[src/rtl/fx_arb_if.sv]
// fx arbiter bundle: two single-beat master request ports plus the shared fx slave bus.
// Modport master is the arbiter's view (drives fx strobes and completions); slave is the environment's view.
interface fx_arb_if #(
    parameter int AW = 16,
    parameter int DW = 8
);
    logic          m0_req;
    logic          m0_wr;
    logic [AW-1:0] m0_addr;
    logic [DW-1:0] m0_wdata;
    logic          m0_done;
    logic [DW-1:0] m0_rdata;

    logic          m1_req;
    logic          m1_wr;
    logic [AW-1:0] m1_addr;
    logic [DW-1:0] m1_wdata;
    logic          m1_done;
    logic [DW-1:0] m1_rdata;

    logic [AW-1:0] fx_waddr;
    logic          fx_wr;
    logic [DW-1:0] fx_data;
    logic          fx_rd;
    logic [AW-1:0] fx_raddr;
    logic [DW-1:0] fx_q;

    logic          busy;

    modport master (
        input  m0_req, m0_wr, m0_addr, m0_wdata,
        output m0_done, m0_rdata,
        input  m1_req, m1_wr, m1_addr, m1_wdata,
        output m1_done, m1_rdata,
        output fx_waddr, fx_wr, fx_data, fx_rd, fx_raddr,
        input  fx_q,
        output busy
    );

    modport slave (
        output m0_req, m0_wr, m0_addr, m0_wdata,
        input  m0_done, m0_rdata,
        output m1_req, m1_wr, m1_addr, m1_wdata,
        input  m1_done, m1_rdata,
        input  fx_waddr, fx_wr, fx_data, fx_rd, fx_raddr,
        output fx_q,
        input  busy
    );
endinterface

[src/rtl/fx_arb.sv]
// Round-robin arbiter/sequencer for one fx slave shared by two masters; write done at T+2, read done at T+2+RD_LAT.
// Masters hold req until their done pulse; the losing request simply waits for the next IDLE.
module fx_arb #(
    parameter int AW     = 16,
    parameter int DW     = 8,
    parameter int RD_LAT = 2
) (
    input  logic     clk_sys,
    input  logic     rst_n,
    fx_arb_if.master bus
);
    typedef enum logic [2:0] {
        IDLE  = 3'd0,
        WR    = 3'd1,
        RD    = 3'd2,
        RWAIT = 3'd3,
        DONE  = 3'd4
    } state_t;

    state_t        r_state;
    logic          r_last_gnt;
    logic          r_gnt;
    logic [3:0]    r_cnt;
    logic          r_fx_wr;
    logic          r_fx_rd;
    logic [AW-1:0] r_fx_waddr;
    logic [AW-1:0] r_fx_raddr;
    logic [DW-1:0] r_fx_data;
    logic          r_m0_done;
    logic          r_m1_done;
    logic [DW-1:0] r_m0_rdata;
    logic [DW-1:0] r_m1_rdata;
    logic          r_busy;

    logic          w_gnt_vld;
    logic          w_gnt_idx;
    logic          w_sel_wr;
    logic [AW-1:0] w_sel_addr;
    logic [DW-1:0] w_sel_wdata;

    // On a tie the master that did not win last time gets the bus.
    assign w_gnt_vld   = bus.m0_req | bus.m1_req;
    assign w_gnt_idx   = (bus.m0_req & bus.m1_req) ? ~r_last_gnt : bus.m1_req;
    assign w_sel_wr    = w_gnt_idx ? bus.m1_wr    : bus.m0_wr;
    assign w_sel_addr  = w_gnt_idx ? bus.m1_addr  : bus.m0_addr;
    assign w_sel_wdata = w_gnt_idx ? bus.m1_wdata : bus.m0_wdata;

    always_ff @(posedge clk_sys) begin
        if (!rst_n) begin
            r_state    <= IDLE;
            r_last_gnt <= 1'b1;
            r_gnt      <= 1'b0;
            r_cnt      <= '0;
            r_fx_wr    <= 1'b0;
            r_fx_rd    <= 1'b0;
            r_fx_waddr <= '0;
            r_fx_raddr <= '0;
            r_fx_data  <= '0;
            r_m0_done  <= 1'b0;
            r_m1_done  <= 1'b0;
            r_m0_rdata <= '0;
            r_m1_rdata <= '0;
            r_busy     <= 1'b0;
        end else begin
            r_fx_wr   <= 1'b0;
            r_fx_rd   <= 1'b0;
            r_m0_done <= 1'b0;
            r_m1_done <= 1'b0;
            case (r_state)
                IDLE: begin
                    if (w_gnt_vld) begin
                        r_gnt      <= w_gnt_idx;
                        r_last_gnt <= w_gnt_idx;
                        r_busy     <= 1'b1;
                        if (w_sel_wr) begin
                            r_fx_wr    <= 1'b1;
                            r_fx_waddr <= w_sel_addr;
                            r_fx_data  <= w_sel_wdata;
                            r_state    <= WR;
                        end else begin
                            r_fx_rd    <= 1'b1;
                            r_fx_raddr <= w_sel_addr;
                            r_state    <= RD;
                        end
                    end
                end
                WR: begin
                    r_m0_done <= ~r_gnt;
                    r_m1_done <= r_gnt;
                    r_state   <= DONE;
                end
                RD: begin
                    r_cnt   <= 4'(RD_LAT - 1);
                    r_state <= RWAIT;
                end
                RWAIT: begin
                    if (r_cnt == 4'd0) begin
                        if (r_gnt) begin
                            r_m1_rdata <= bus.fx_q;
                        end else begin
                            r_m0_rdata <= bus.fx_q;
                        end
                        r_m0_done <= ~r_gnt;
                        r_m1_done <= r_gnt;
                        r_state   <= DONE;
                    end else begin
                        r_cnt <= r_cnt - 4'd1;
                    end
                end
                DONE: begin
                    r_busy  <= 1'b0;
                    r_state <= IDLE;
                end
                default: begin
                    r_busy  <= 1'b0;
                    r_state <= IDLE;
                end
            endcase
        end
    end

    assign bus.fx_wr    = r_fx_wr;
    assign bus.fx_rd    = r_fx_rd;
    assign bus.fx_waddr = r_fx_waddr;
    assign bus.fx_raddr = r_fx_raddr;
    assign bus.fx_data  = r_fx_data;
    assign bus.m0_done  = r_m0_done;
    assign bus.m1_done  = r_m1_done;
    assign bus.m0_rdata = r_m0_rdata;
    assign bus.m1_rdata = r_m1_rdata;
    assign bus.busy     = r_busy;
endmodule
[src/flat_wrapper.sv]
// flat-port wrapper written by rule: the top's interface ports become plain ports
module fx_arb_flat 
#(
    parameter int AW     = 16,
    parameter int DW     = 8,
    parameter int RD_LAT = 2
)
  (clk_sys, rst_n, bus_m0_req, bus_m0_wr, bus_m0_addr, bus_m0_wdata, bus_m0_done, bus_m0_rdata, bus_m1_req, bus_m1_wr, bus_m1_addr, bus_m1_wdata, bus_m1_done, bus_m1_rdata, bus_fx_waddr, bus_fx_wr, bus_fx_data, bus_fx_rd, bus_fx_raddr, bus_fx_q, bus_busy);
  fx_arb_if #(.AW(AW), .DW(DW)) bus_i ();
  input  logic clk_sys;
  input  logic rst_n;
  input wire logic [$bits(bus_i.m0_req)-1:0] bus_m0_req;
  input wire logic [$bits(bus_i.m0_wr)-1:0] bus_m0_wr;
  input wire logic [$bits(bus_i.m0_addr)-1:0] bus_m0_addr;
  input wire logic [$bits(bus_i.m0_wdata)-1:0] bus_m0_wdata;
  output wire logic [$bits(bus_i.m0_done)-1:0] bus_m0_done;
  output wire logic [$bits(bus_i.m0_rdata)-1:0] bus_m0_rdata;
  input wire logic [$bits(bus_i.m1_req)-1:0] bus_m1_req;
  input wire logic [$bits(bus_i.m1_wr)-1:0] bus_m1_wr;
  input wire logic [$bits(bus_i.m1_addr)-1:0] bus_m1_addr;
  input wire logic [$bits(bus_i.m1_wdata)-1:0] bus_m1_wdata;
  output wire logic [$bits(bus_i.m1_done)-1:0] bus_m1_done;
  output wire logic [$bits(bus_i.m1_rdata)-1:0] bus_m1_rdata;
  output wire logic [$bits(bus_i.fx_waddr)-1:0] bus_fx_waddr;
  output wire logic [$bits(bus_i.fx_wr)-1:0] bus_fx_wr;
  output wire logic [$bits(bus_i.fx_data)-1:0] bus_fx_data;
  output wire logic [$bits(bus_i.fx_rd)-1:0] bus_fx_rd;
  output wire logic [$bits(bus_i.fx_raddr)-1:0] bus_fx_raddr;
  input wire logic [$bits(bus_i.fx_q)-1:0] bus_fx_q;
  output wire logic [$bits(bus_i.busy)-1:0] bus_busy;
  assign bus_i.m0_req = bus_m0_req;
  assign bus_i.m0_wr = bus_m0_wr;
  assign bus_i.m0_addr = bus_m0_addr;
  assign bus_i.m0_wdata = bus_m0_wdata;
  assign bus_m0_done = bus_i.m0_done;
  assign bus_m0_rdata = bus_i.m0_rdata;
  assign bus_i.m1_req = bus_m1_req;
  assign bus_i.m1_wr = bus_m1_wr;
  assign bus_i.m1_addr = bus_m1_addr;
  assign bus_i.m1_wdata = bus_m1_wdata;
  assign bus_m1_done = bus_i.m1_done;
  assign bus_m1_rdata = bus_i.m1_rdata;
  assign bus_fx_waddr = bus_i.fx_waddr;
  assign bus_fx_wr = bus_i.fx_wr;
  assign bus_fx_data = bus_i.fx_data;
  assign bus_fx_rd = bus_i.fx_rd;
  assign bus_fx_raddr = bus_i.fx_raddr;
  assign bus_i.fx_q = bus_fx_q;
  assign bus_busy = bus_i.busy;
  fx_arb #(.AW(AW), .DW(DW), .RD_LAT(RD_LAT)) u_core (.clk_sys(clk_sys), .rst_n(rst_n), .bus(bus_i));
endmodule
[config.mk]
export PLATFORM = asap7
export DESIGN_NAME = fx_arb_flat
export DESIGN_NICKNAME = d
export VERILOG_FILES = /design/src/rtl/fx_arb_if.sv /design/src/rtl/fx_arb.sv /design/src/flat_wrapper.sv
export SDC_FILE = /design/constraint.sdc
export NUM_CORES = 1
export LEC_CHECK = 0
export BUFFER_PORTS_ARGS = -buffer_cell BUFx2_ASAP7_75t_R
export CELL_PAD_IN_SITES_DETAIL_PLACEMENT = 0
export CELL_PAD_IN_SITES_GLOBAL_PLACEMENT = 1
export CORE_AREA = 0.8 0.8 12.1 12.3
export CORNER = WC
export DETAILED_ROUTE_END_ITERATION = 10
export DIE_AREA = 0 0 12.9 13.1
export PLACE_DENSITY_LB_ADDON = 0.3
export SETUP_SLACK_MARGIN = 15.0
export SLEW_MARGIN = 20
export SYNTH_ARGS = -nofsm -noshare
export SYNTH_HDL_FRONTEND = slang
export SYNTH_SLANG_ARGS = --single-unit
[constraint.sdc]
# times in ps, capacitances in fF
create_clock -name clk_sys -period 502 [get_ports clk_sys]
set_input_delay 50.2 -clock clk_sys [delete_from_list [all_inputs] [get_ports clk_sys]]
set_output_delay 50.2 -clock clk_sys [all_outputs]
set_load 5 [all_outputs]
==> out/qor.yml, run 1 <==
status: "finished, final reports clean"
clock_sinks: 70
gp_congestion: 0.540
power.total_uw: 410
cp-end-kind: "flip-flop"
antenna_left: 0
worst_pin_slew_ps: 206
synth_warnings: 1
tns_ps: 0
htree_levels: 3
worst_clock_skew_ps: 5.87
root_buffer: "BUFx4"
ys_ff_latch: 70
yosysSeqAreaShare_pct: 40.9
vias: 3567
place_hpwl_um: 736
syn_avg_cell_area_um2: 0.121
period_share_pct: 86.2
synth_top_area_share_pct: 40.9
critPathArrivalTime_ps: 517
io_buffer_count: 122
drtIter0Drc: 104
ys_types: 25
ios: 123
synthTopCellsByArea: "DFFHQNx1 41%, AND2x2 10%, OA211x2 9.8%"
clk_latency_ps: 90
whs_ps: 8.26
grt_pass1_wl_mm: 1.57
fin_nets: 561
drive_above_1_share_pct: 53.3
relSlewSlack_pct: 35.7
rsz0062_at_grt: "no"
rows: 42
synth_area_leader_cell: "DFFHQNx1"
crit_fanout: 16
start_util_pct: 39.0
postCtsHoldBufs: 0
die_h_um: 13.1
crit_type: "flip-flop to flip-flop"
cp_data_required_time_ps: 586
setup_viol: 0
cts_resized: 0
clockBufferDepth: 2
drc: 0
n_antenna_cell: 0
wl_per_cell_um: 1.69
finalMaxSlewViolations: 0
maxCapViolCount: 0
startpoint_type: "flip-flop"
hold_class: "primary input to flip-flop"
hold_violations: 0
vdd_drop_max_v: 0.00310
area_growth_pct: 18.5
synthArstFlopShare_pct: 0
wirelength_um: 990
synth_ff_type: "DFFHQNx1"
syn_nets: 475
cts_tree: "done"
grt_usage_pct: 7.31
utilization_pct: 46.3
holdPathStages: 2
firstDrtPassIters: 3
die_area_um2: 169
clkTransAtPathRegs_ps: 34
powerDensity_nw_per_um2: 6930
max_freq_mhz: 2310
postSynthCellCount: 413
place_ws_ps: 73.8
fin_crit_ps: 433
cts_setup_buffers: 0
mappedNetlistArea_um2: 50.0
chipWidth_um: 12.9
worstRegToRegCells: 5
gr-total-overflow: 0
numCtsBuffers: 9
grt_max_degree: 84
static-leakage-power_uw: 0.811
core_area_um2: 128
synth_common_cells: "70 x DFFHQNx1, 70 x INVx1, 58 x AND2x2, 42 x OA211x2, 34 x AO21x1"
vias_per_cell: 6.08
fin_ws_ps: 69.1
grt_pass1_vias: 3633
final timing paths:
check,from,endpoint,slack (ps)
max,u_core.r_state[2],u_core.bus.fx_data[5],69
min,bus_fx_q[2],u_core.bus.m0_rdata[2],8
max reg2reg,u_core.r_state[2],u_core.bus.fx_data[5],69
min reg2reg,u_core.r_gnt,u_core.bus.m0_done,96
final cells by class:
type,instances,area [µm²]
Sequential cell,70,20.4
Inverter,71,3.12
Clock buffer,15,2.30
Tap cell,84,2.45
Timing Repair Buffer,127,9.33
Multi-Input combinational cell,220,21.6
Fill cell,734,68.8
critical path, cell delays in order (launching register included):
cell      delay (ps)
DFFHQNx1         107
AND3x1            63
OAI21x1           68
BUFx3             71
OR4x1             60
OA211x2           54
cell families (layout without fill, tap and decap cells):
kind of cell	Yosys count	after routing	share of synthesized area, %
xor gates and xnor gates	1	1	0.321
DFF	70	70	40.9
buffers and inverters	123	213	15.9
and+or+nand+nor	115	115	20.8
AOI/OAI and AO/OA	104	104	22.1
layer usage:
layer  vias to the layer above  routed length, µm  GRT usage (%)
M5                           0                 60           2.99
M2                        1793                388           15.2
M3                         202                450           14.0
M1                        1487                  -              -
M6                           0                  0              0
M4                          85                 90           3.72
M7                           -                  0              0
placed cells by master, fill, tap and decap left out, types with 2 or more instances in the layout:
cell type | netlist | final
BUFx2 | 24 | 124
BUFx4 | 0 | 10
OR4x1 | 10 | 10
INVx1 | 70 | 70
BUFx4f | 0 | 2
BUFx24 | 0 | 2
AO21x1 | 34 | 34
DFFHQNx1 | 70 | 70
AO22x1 | 2 | 2
NAND2x1 | 22 | 22
OA21x2 | 20 | 20
OAI21x1 | 2 | 2
AND3x1 | 19 | 19
OA211x2 | 42 | 42
AND4x1 | 2 | 2
AND2x2 | 58 | 58
BUFx3 | 17 | 3
state kept, by name, summed over array words and instances (netlist names):
register,cells
u_core.bus.busy,1
u_core.bus.fx_data,8
u_core.bus.fx_raddr,16
u_core.bus.fx_rd,1
u_core.bus.fx_waddr,16
u_core.bus.fx_wr,1
u_core.bus.m0_done,1
u_core.bus.m0_rdata,8
u_core.bus.m1_done,1
u_core.bus.m1_rdata,8
u_core.r_cnt,4
u_core.r_gnt,1
u_core.r_last_gnt,1
u_core.r_state,3
metrics by stage:
stage	instances	area, µm²
floorplan	413	50.0
global placement	572	56.9
detailed placement	572	56.9
CTS	587	59.2
global route	587	59.2
finish	587	59.2
power breakdown:
part           switching [µW]  internal (µW)
clock                    44.6           70.1
sequential               6.75            159
combinational            75.1           54.0
Power figures use the tool's default switching activity.
==> run 2: changes to the inputs <==
--- a/config.mk
+++ b/config.mk
@@ -10,6 +10,7 @@
 export CELL_PAD_IN_SITES_GLOBAL_PLACEMENT = 1
-export CORE_AREA = 0.8 0.8 12.1 12.3
+export CORE_AREA = 0.8 0.8 12 12.2
 export CORNER = WC
+export CTS_BUF_LIST = BUFx8_ASAP7_75t_R
 export DETAILED_ROUTE_END_ITERATION = 10
-export DIE_AREA = 0 0 12.9 13.1
+export DIE_AREA = 0 0 12.8 13
 export PLACE_DENSITY_LB_ADDON = 0.3
--- a/constraint.sdc
+++ b/constraint.sdc
@@ -4,2 +4,2 @@
 set_output_delay 50.2 -clock clk_sys [all_outputs]
-set_load 5 [all_outputs]
+set_load 2 [all_outputs]
==> run 2 against run 1 <==
Against the previous run: flip-flop and latch count stayed put; routed wire length is 0.81% higher; total power is 7.0% lower; die area is 1.5% lower; sequential share of layout area is 0.14 points higher; final cell count is 0.17% higher; sequential power hardly changed; largest power group unchanged; critical path type unchanged; clock power is 12% lower; highest routed layer unchanged; global-route usage is 0.24 points higher; first-iteration DRC count is 49% lower; critical path depth stayed put; via count is 1.8% higher.
==> out/qor.yml, run 2 (synthesis results as in run 1) <==
status: "finished, final reports clean"
drtIter0Drc: 53
start_util_pct: 39.4
grt_pass1_wl_mm: 1.59
cts_resized: 0
clock_sinks: 70
final_cell_mix: "125 x BUFx2, 72 x INVx1, 70 x DFFHQNx1"
fin_nets: 561
clkTransAtPathRegs_ps: 23
core_area_um2: 127
rows: 42
root_buffer: "BUFx8"
path_common_cell: "OA211x2"
vdd_drop_max_v: 0.00255
fin_crit_ps: 443
relSlewSlack_pct: 32.7
io_buffer_count: 122
clk_latency_ps: 75
crit_fanout: 26
crit_chain: "OA211x2 -> AOI21x1 -> BUFx3 -> NOR2x2 -> OA211x2"
cp_slowest_cell: "DFFHQNx1"
static-leakage-power_uw: 0.804
n_antenna_cell: 0
critPathArrivalTime_ps: 509
dp.cells: 572
wl_per_cell_um: 1.70
cts_setup_buffers: 0
vias: 3632
startpoint_type: "flip-flop"
crit_buf_inv: 1
powerDensity_nw_per_um2: 6470
grt_pass1_vias: 3576
whs_ps: 27.2
period_share_pct: 88.2
finalMaxSlewViolations: 0
die_h_um: 13
cts_tree: "done"
htree_levels: 3
vias_per_cell: 6.18
worst_pin_slew_ps: 215
final_common_cell: "BUFx2"
gr-total-overflow: 0
grt_usage_pct: 7.55
firstDrtPassIters: 4
drive_above_1_share_pct: 53.0
stdcell_area_um2: 59.0
numCtsBuffers: 9
tns_ps: 0
place_hpwl_um: 740
gp_congestion: 0.553
die_area_um2: 166
cp_data_required_time_ps: 568
layout.cells.non_filler: 588
hold_violations: 0
crit_type: "flip-flop to flip-flop"
cp_top_family: "compound AO/OA/AOI/OAI gates"
drc: 0
area_growth_pct: 18.0
setup_viol: 0
max_freq_mhz: 2260
cp-end-kind: "flip-flop"
hold_class: "primary input to flip-flop"
clockBufferDepth: 2
wirelength_um: 998
chipWidth_um: 12.8
postCtsHoldBufs: 0
antenna_left: 0
worst_clock_skew_ps: 4.26
cpPeakStageDelay_ps: 98
grt_max_degree: 66
place_area_um2: 56.9
rsz0062_at_grt: "no"
ios: 123
maxCapViolCount: 0
run 2: cell count changes in the layout (fill, tap and decap cells not counted), sizes merged:
cell,previous run,this run
BUF,142,137
INV,71,77
run 2: area by class of cell:
type / instances / area [µm²]
fill: 713 / 67.8
multi-input combinational: 220 / 21.6
sequential: 70 / 20.4
timing repair buffer: 127 / 9.29
inverter: 71 / 3.12
tap: 84 / 2.45
clock buffer: 10 / 1.75
clock inverter: 6 / 0.350
run 2: layer usage:
layer	up-vias	share of wire (%)	GRT usage [%]	routed length, µm
M1	1488	-	-	-
M2	1835	39	15.8	388
M3	222	46	14.3	457
M4	87	8.8	3.22	88
M5	0	6.4	3.78	64
M6	0	0	0	0
M7	-	0	0	0
run 2: power by group:
| group | switching (µW) | total, µW | internal, µW |
|---|---|---|---|
| registers | 7.41 | 167 | 160 |
| clock network | 45.8 | 101 | 55.3 |
| logic | 59.0 | 113 | 53.5 |
| total | 112 | 381 | 268 |
run 2: final timing paths:
check / start / to / slack, ps / cells after the start
hold / removal: bus_fx_q[6] / u_core.bus.m1_rdata[6] / 27 / 2
hold reg to reg: u_core.r_gnt / u_core.bus.m0_done / 100 / 1
setup reg to reg: u_core.r_last_gnt / u_core.bus.fx_data[5] / 59 / 5
setup / recovery: u_core.r_last_gnt / u_core.bus.fx_data[5] / 59 / 5
run 2: stage by stage:
stage          power (µW)  worst slack (ps)  util (%)
2_1_floorplan         267              95.6         -
3_3_place_gp          284              70.4      44.9
3_5_place_dp          285              65.6      44.9
4_1_cts               384              59.8      46.5
5_1_grt               395              35.5      46.5
6_report              381              59.0      46.5
==> run 3: changes to the inputs <==
BUFFER_PORTS_ARGS = default   (was -buffer_cell BUFx2_ASAP7_75t_R)
CORE_AREA = 0.8 0.8 11.2 11.4   (was 0.8 0.8 12 12.2)
DIE_AREA = 0 0 12 12.2   (was 0 0 12.8 13)
DONT_BUFFER_PORTS = 1   (was default)
clock period = 410 ps   (was 502 ps; I/O delays follow)
==> run 3 against run 2 <==
Against the previous run: clock skew shrank 0.93 ps; die area shrank 12%; sequential power grew 22%; flip-flop and latch count is the same; final cell count shrank 19%; total power grew 20%; global-route usage grew 0.27 points; largest cell class unchanged.
==> out/qor.yml, run 3 (synthesis results as in run 1) <==
chipWidth_um: 12
area_growth_pct: 3.36
clkTransAtPathRegs_ps: 21
vdd_drop_max_v: 0.00267
critPathArrivalTime_ps: 454
die_area_um2: 146
dp.cells: 451
worst_pin_slew_ps: 162
utilization_pct: 47.3
drc: 0
root_buffer: "BUFx8"
finalMaxSlewViolations: 0
vias: 3157
status: "finished, final reports clean"
cp_data_required_time_ps: 478
clockBufferDepth: 2
crit_type: "flip-flop to flip-flop"
ios: 123
period_share_pct: 94.0
static-leakage-power_uw: 0.658
fin_nets: 458
relSlewSlack_pct: 49.5
start_util_pct: 45.8
rows: 39
rsz0062_at_grt: "yes"
grt_max_degree: 52
power.total_uw: 459
grt_pass1_wl_mm: 1.47
fin_crit_ps: 385
startpoint_type: "flip-flop"
powerDensity_nw_per_um2: 8890
clk_latency_ps: 74
crit_fanout: 13
clock_sinks: 70
vias_per_cell: 6.60
gp_congestion: 0.529
wl_per_cell_um: 1.96
layout.cells.non_filler: 478
core_area_um2: 109
io_buffer_count: 0
wirelength_um: 939
final_common_cell: "INVx1"
place_hpwl_um: 659
setup_viol: 0
antenna_left: 0
firstDrtPassIters: 3
die_h_um: 12.2
htree_levels: 3
tns_ps: 0
hold_violations: 0
numCtsBuffers: 9
final_cell_mix: "72 x INVx1, 70 x DFFHQNx1, 58 x AND2x2"
cts_tree: "done"
hold_class: "primary input to flip-flop"
grt_usage_pct: 7.82
cts_setup_buffers: 0
maxCapViolCount: 0
n_antenna_cell: 0
gr-total-overflow: 0
drive_above_1_share_pct: 40.8
worst_clock_skew_ps: 3.33
cp-end-kind: "flip-flop"
drtIter0Drc: 101
grt_pass1_vias: 3147
max_freq_mhz: 2590
-- run 3: critical path, cell delays in order, from the launching register on --
cell	delay, ps
DFFHQNx1	97
OA211x2	63
AOI21x1	68
NOR2x1	95
AO21x1	55
-- run 3: layout make-up --
cell class              count  area (µm²)
multi-input cells         221        21.7
flip-flops and latches     70        20.4
repair buffers             23        1.74
clock buffers              13        2.27
inverters                  71        3.12
well taps                  78        2.27
clock inverters             2      0.0875
fillers                   607        57.5
-- run 3: worst paths after layout --
kind | start | end | slack [ps] | cells past startpoint
hold reg to reg | u_core.r_gnt | u_core.bus.m0_done | 99 | 1
hold / removal | rst_n | u_core.bus.fx_raddr[5] | 12 | 2
setup reg to reg | u_core.r_last_gnt | u_core.bus.fx_waddr[3] | 25 | 4
setup / recovery | u_core.r_last_gnt | u_core.bus.fx_waddr[3] | 25 | 4
-- run 3: metrics by stage --
step | hold slack (ps) | setup slack (ps) | area, µm²
3_5_place_dp | 54.1 | 20.9 | 48.4
3_3_place_gp | 53.1 | 29.2 | 48.4
4_1_cts | 0.532 | 17.4 | 51.6
6_report | 12.3 | 24.6 | 51.6
5_1_grt | 1.75 | 1.84 | 51.6
2_1_floorplan | 91.9 | 16.4 | 50.3
-- run 3: layer usage --
metal  wire length (µm)  global-route usage, %  up-vias
M7                    0                      0        -
M6                    0                      0        0
M5                   70                   4.03        0
M4                   90                   4.12       86
M3                  416                   14.8      189
M2                  361                   15.6     1600
M1                    -                      -     1282
-- run 3: what timing repair did --
action                                 CTS  global route
endpoints found under the hold margin   44             0
hold buffers                            11             0
setup endpoints to repair                0            22
gates resized for setup                  0             0
-- run 3: power breakdown --
group	switching (µW)	leakage [µW]	internal [µW]
Sequential	7.20	0.184	195
Combinational	68.2	0.430	50.2
Clock	53.2	0.0436	84.3
Total	129	0.658	330
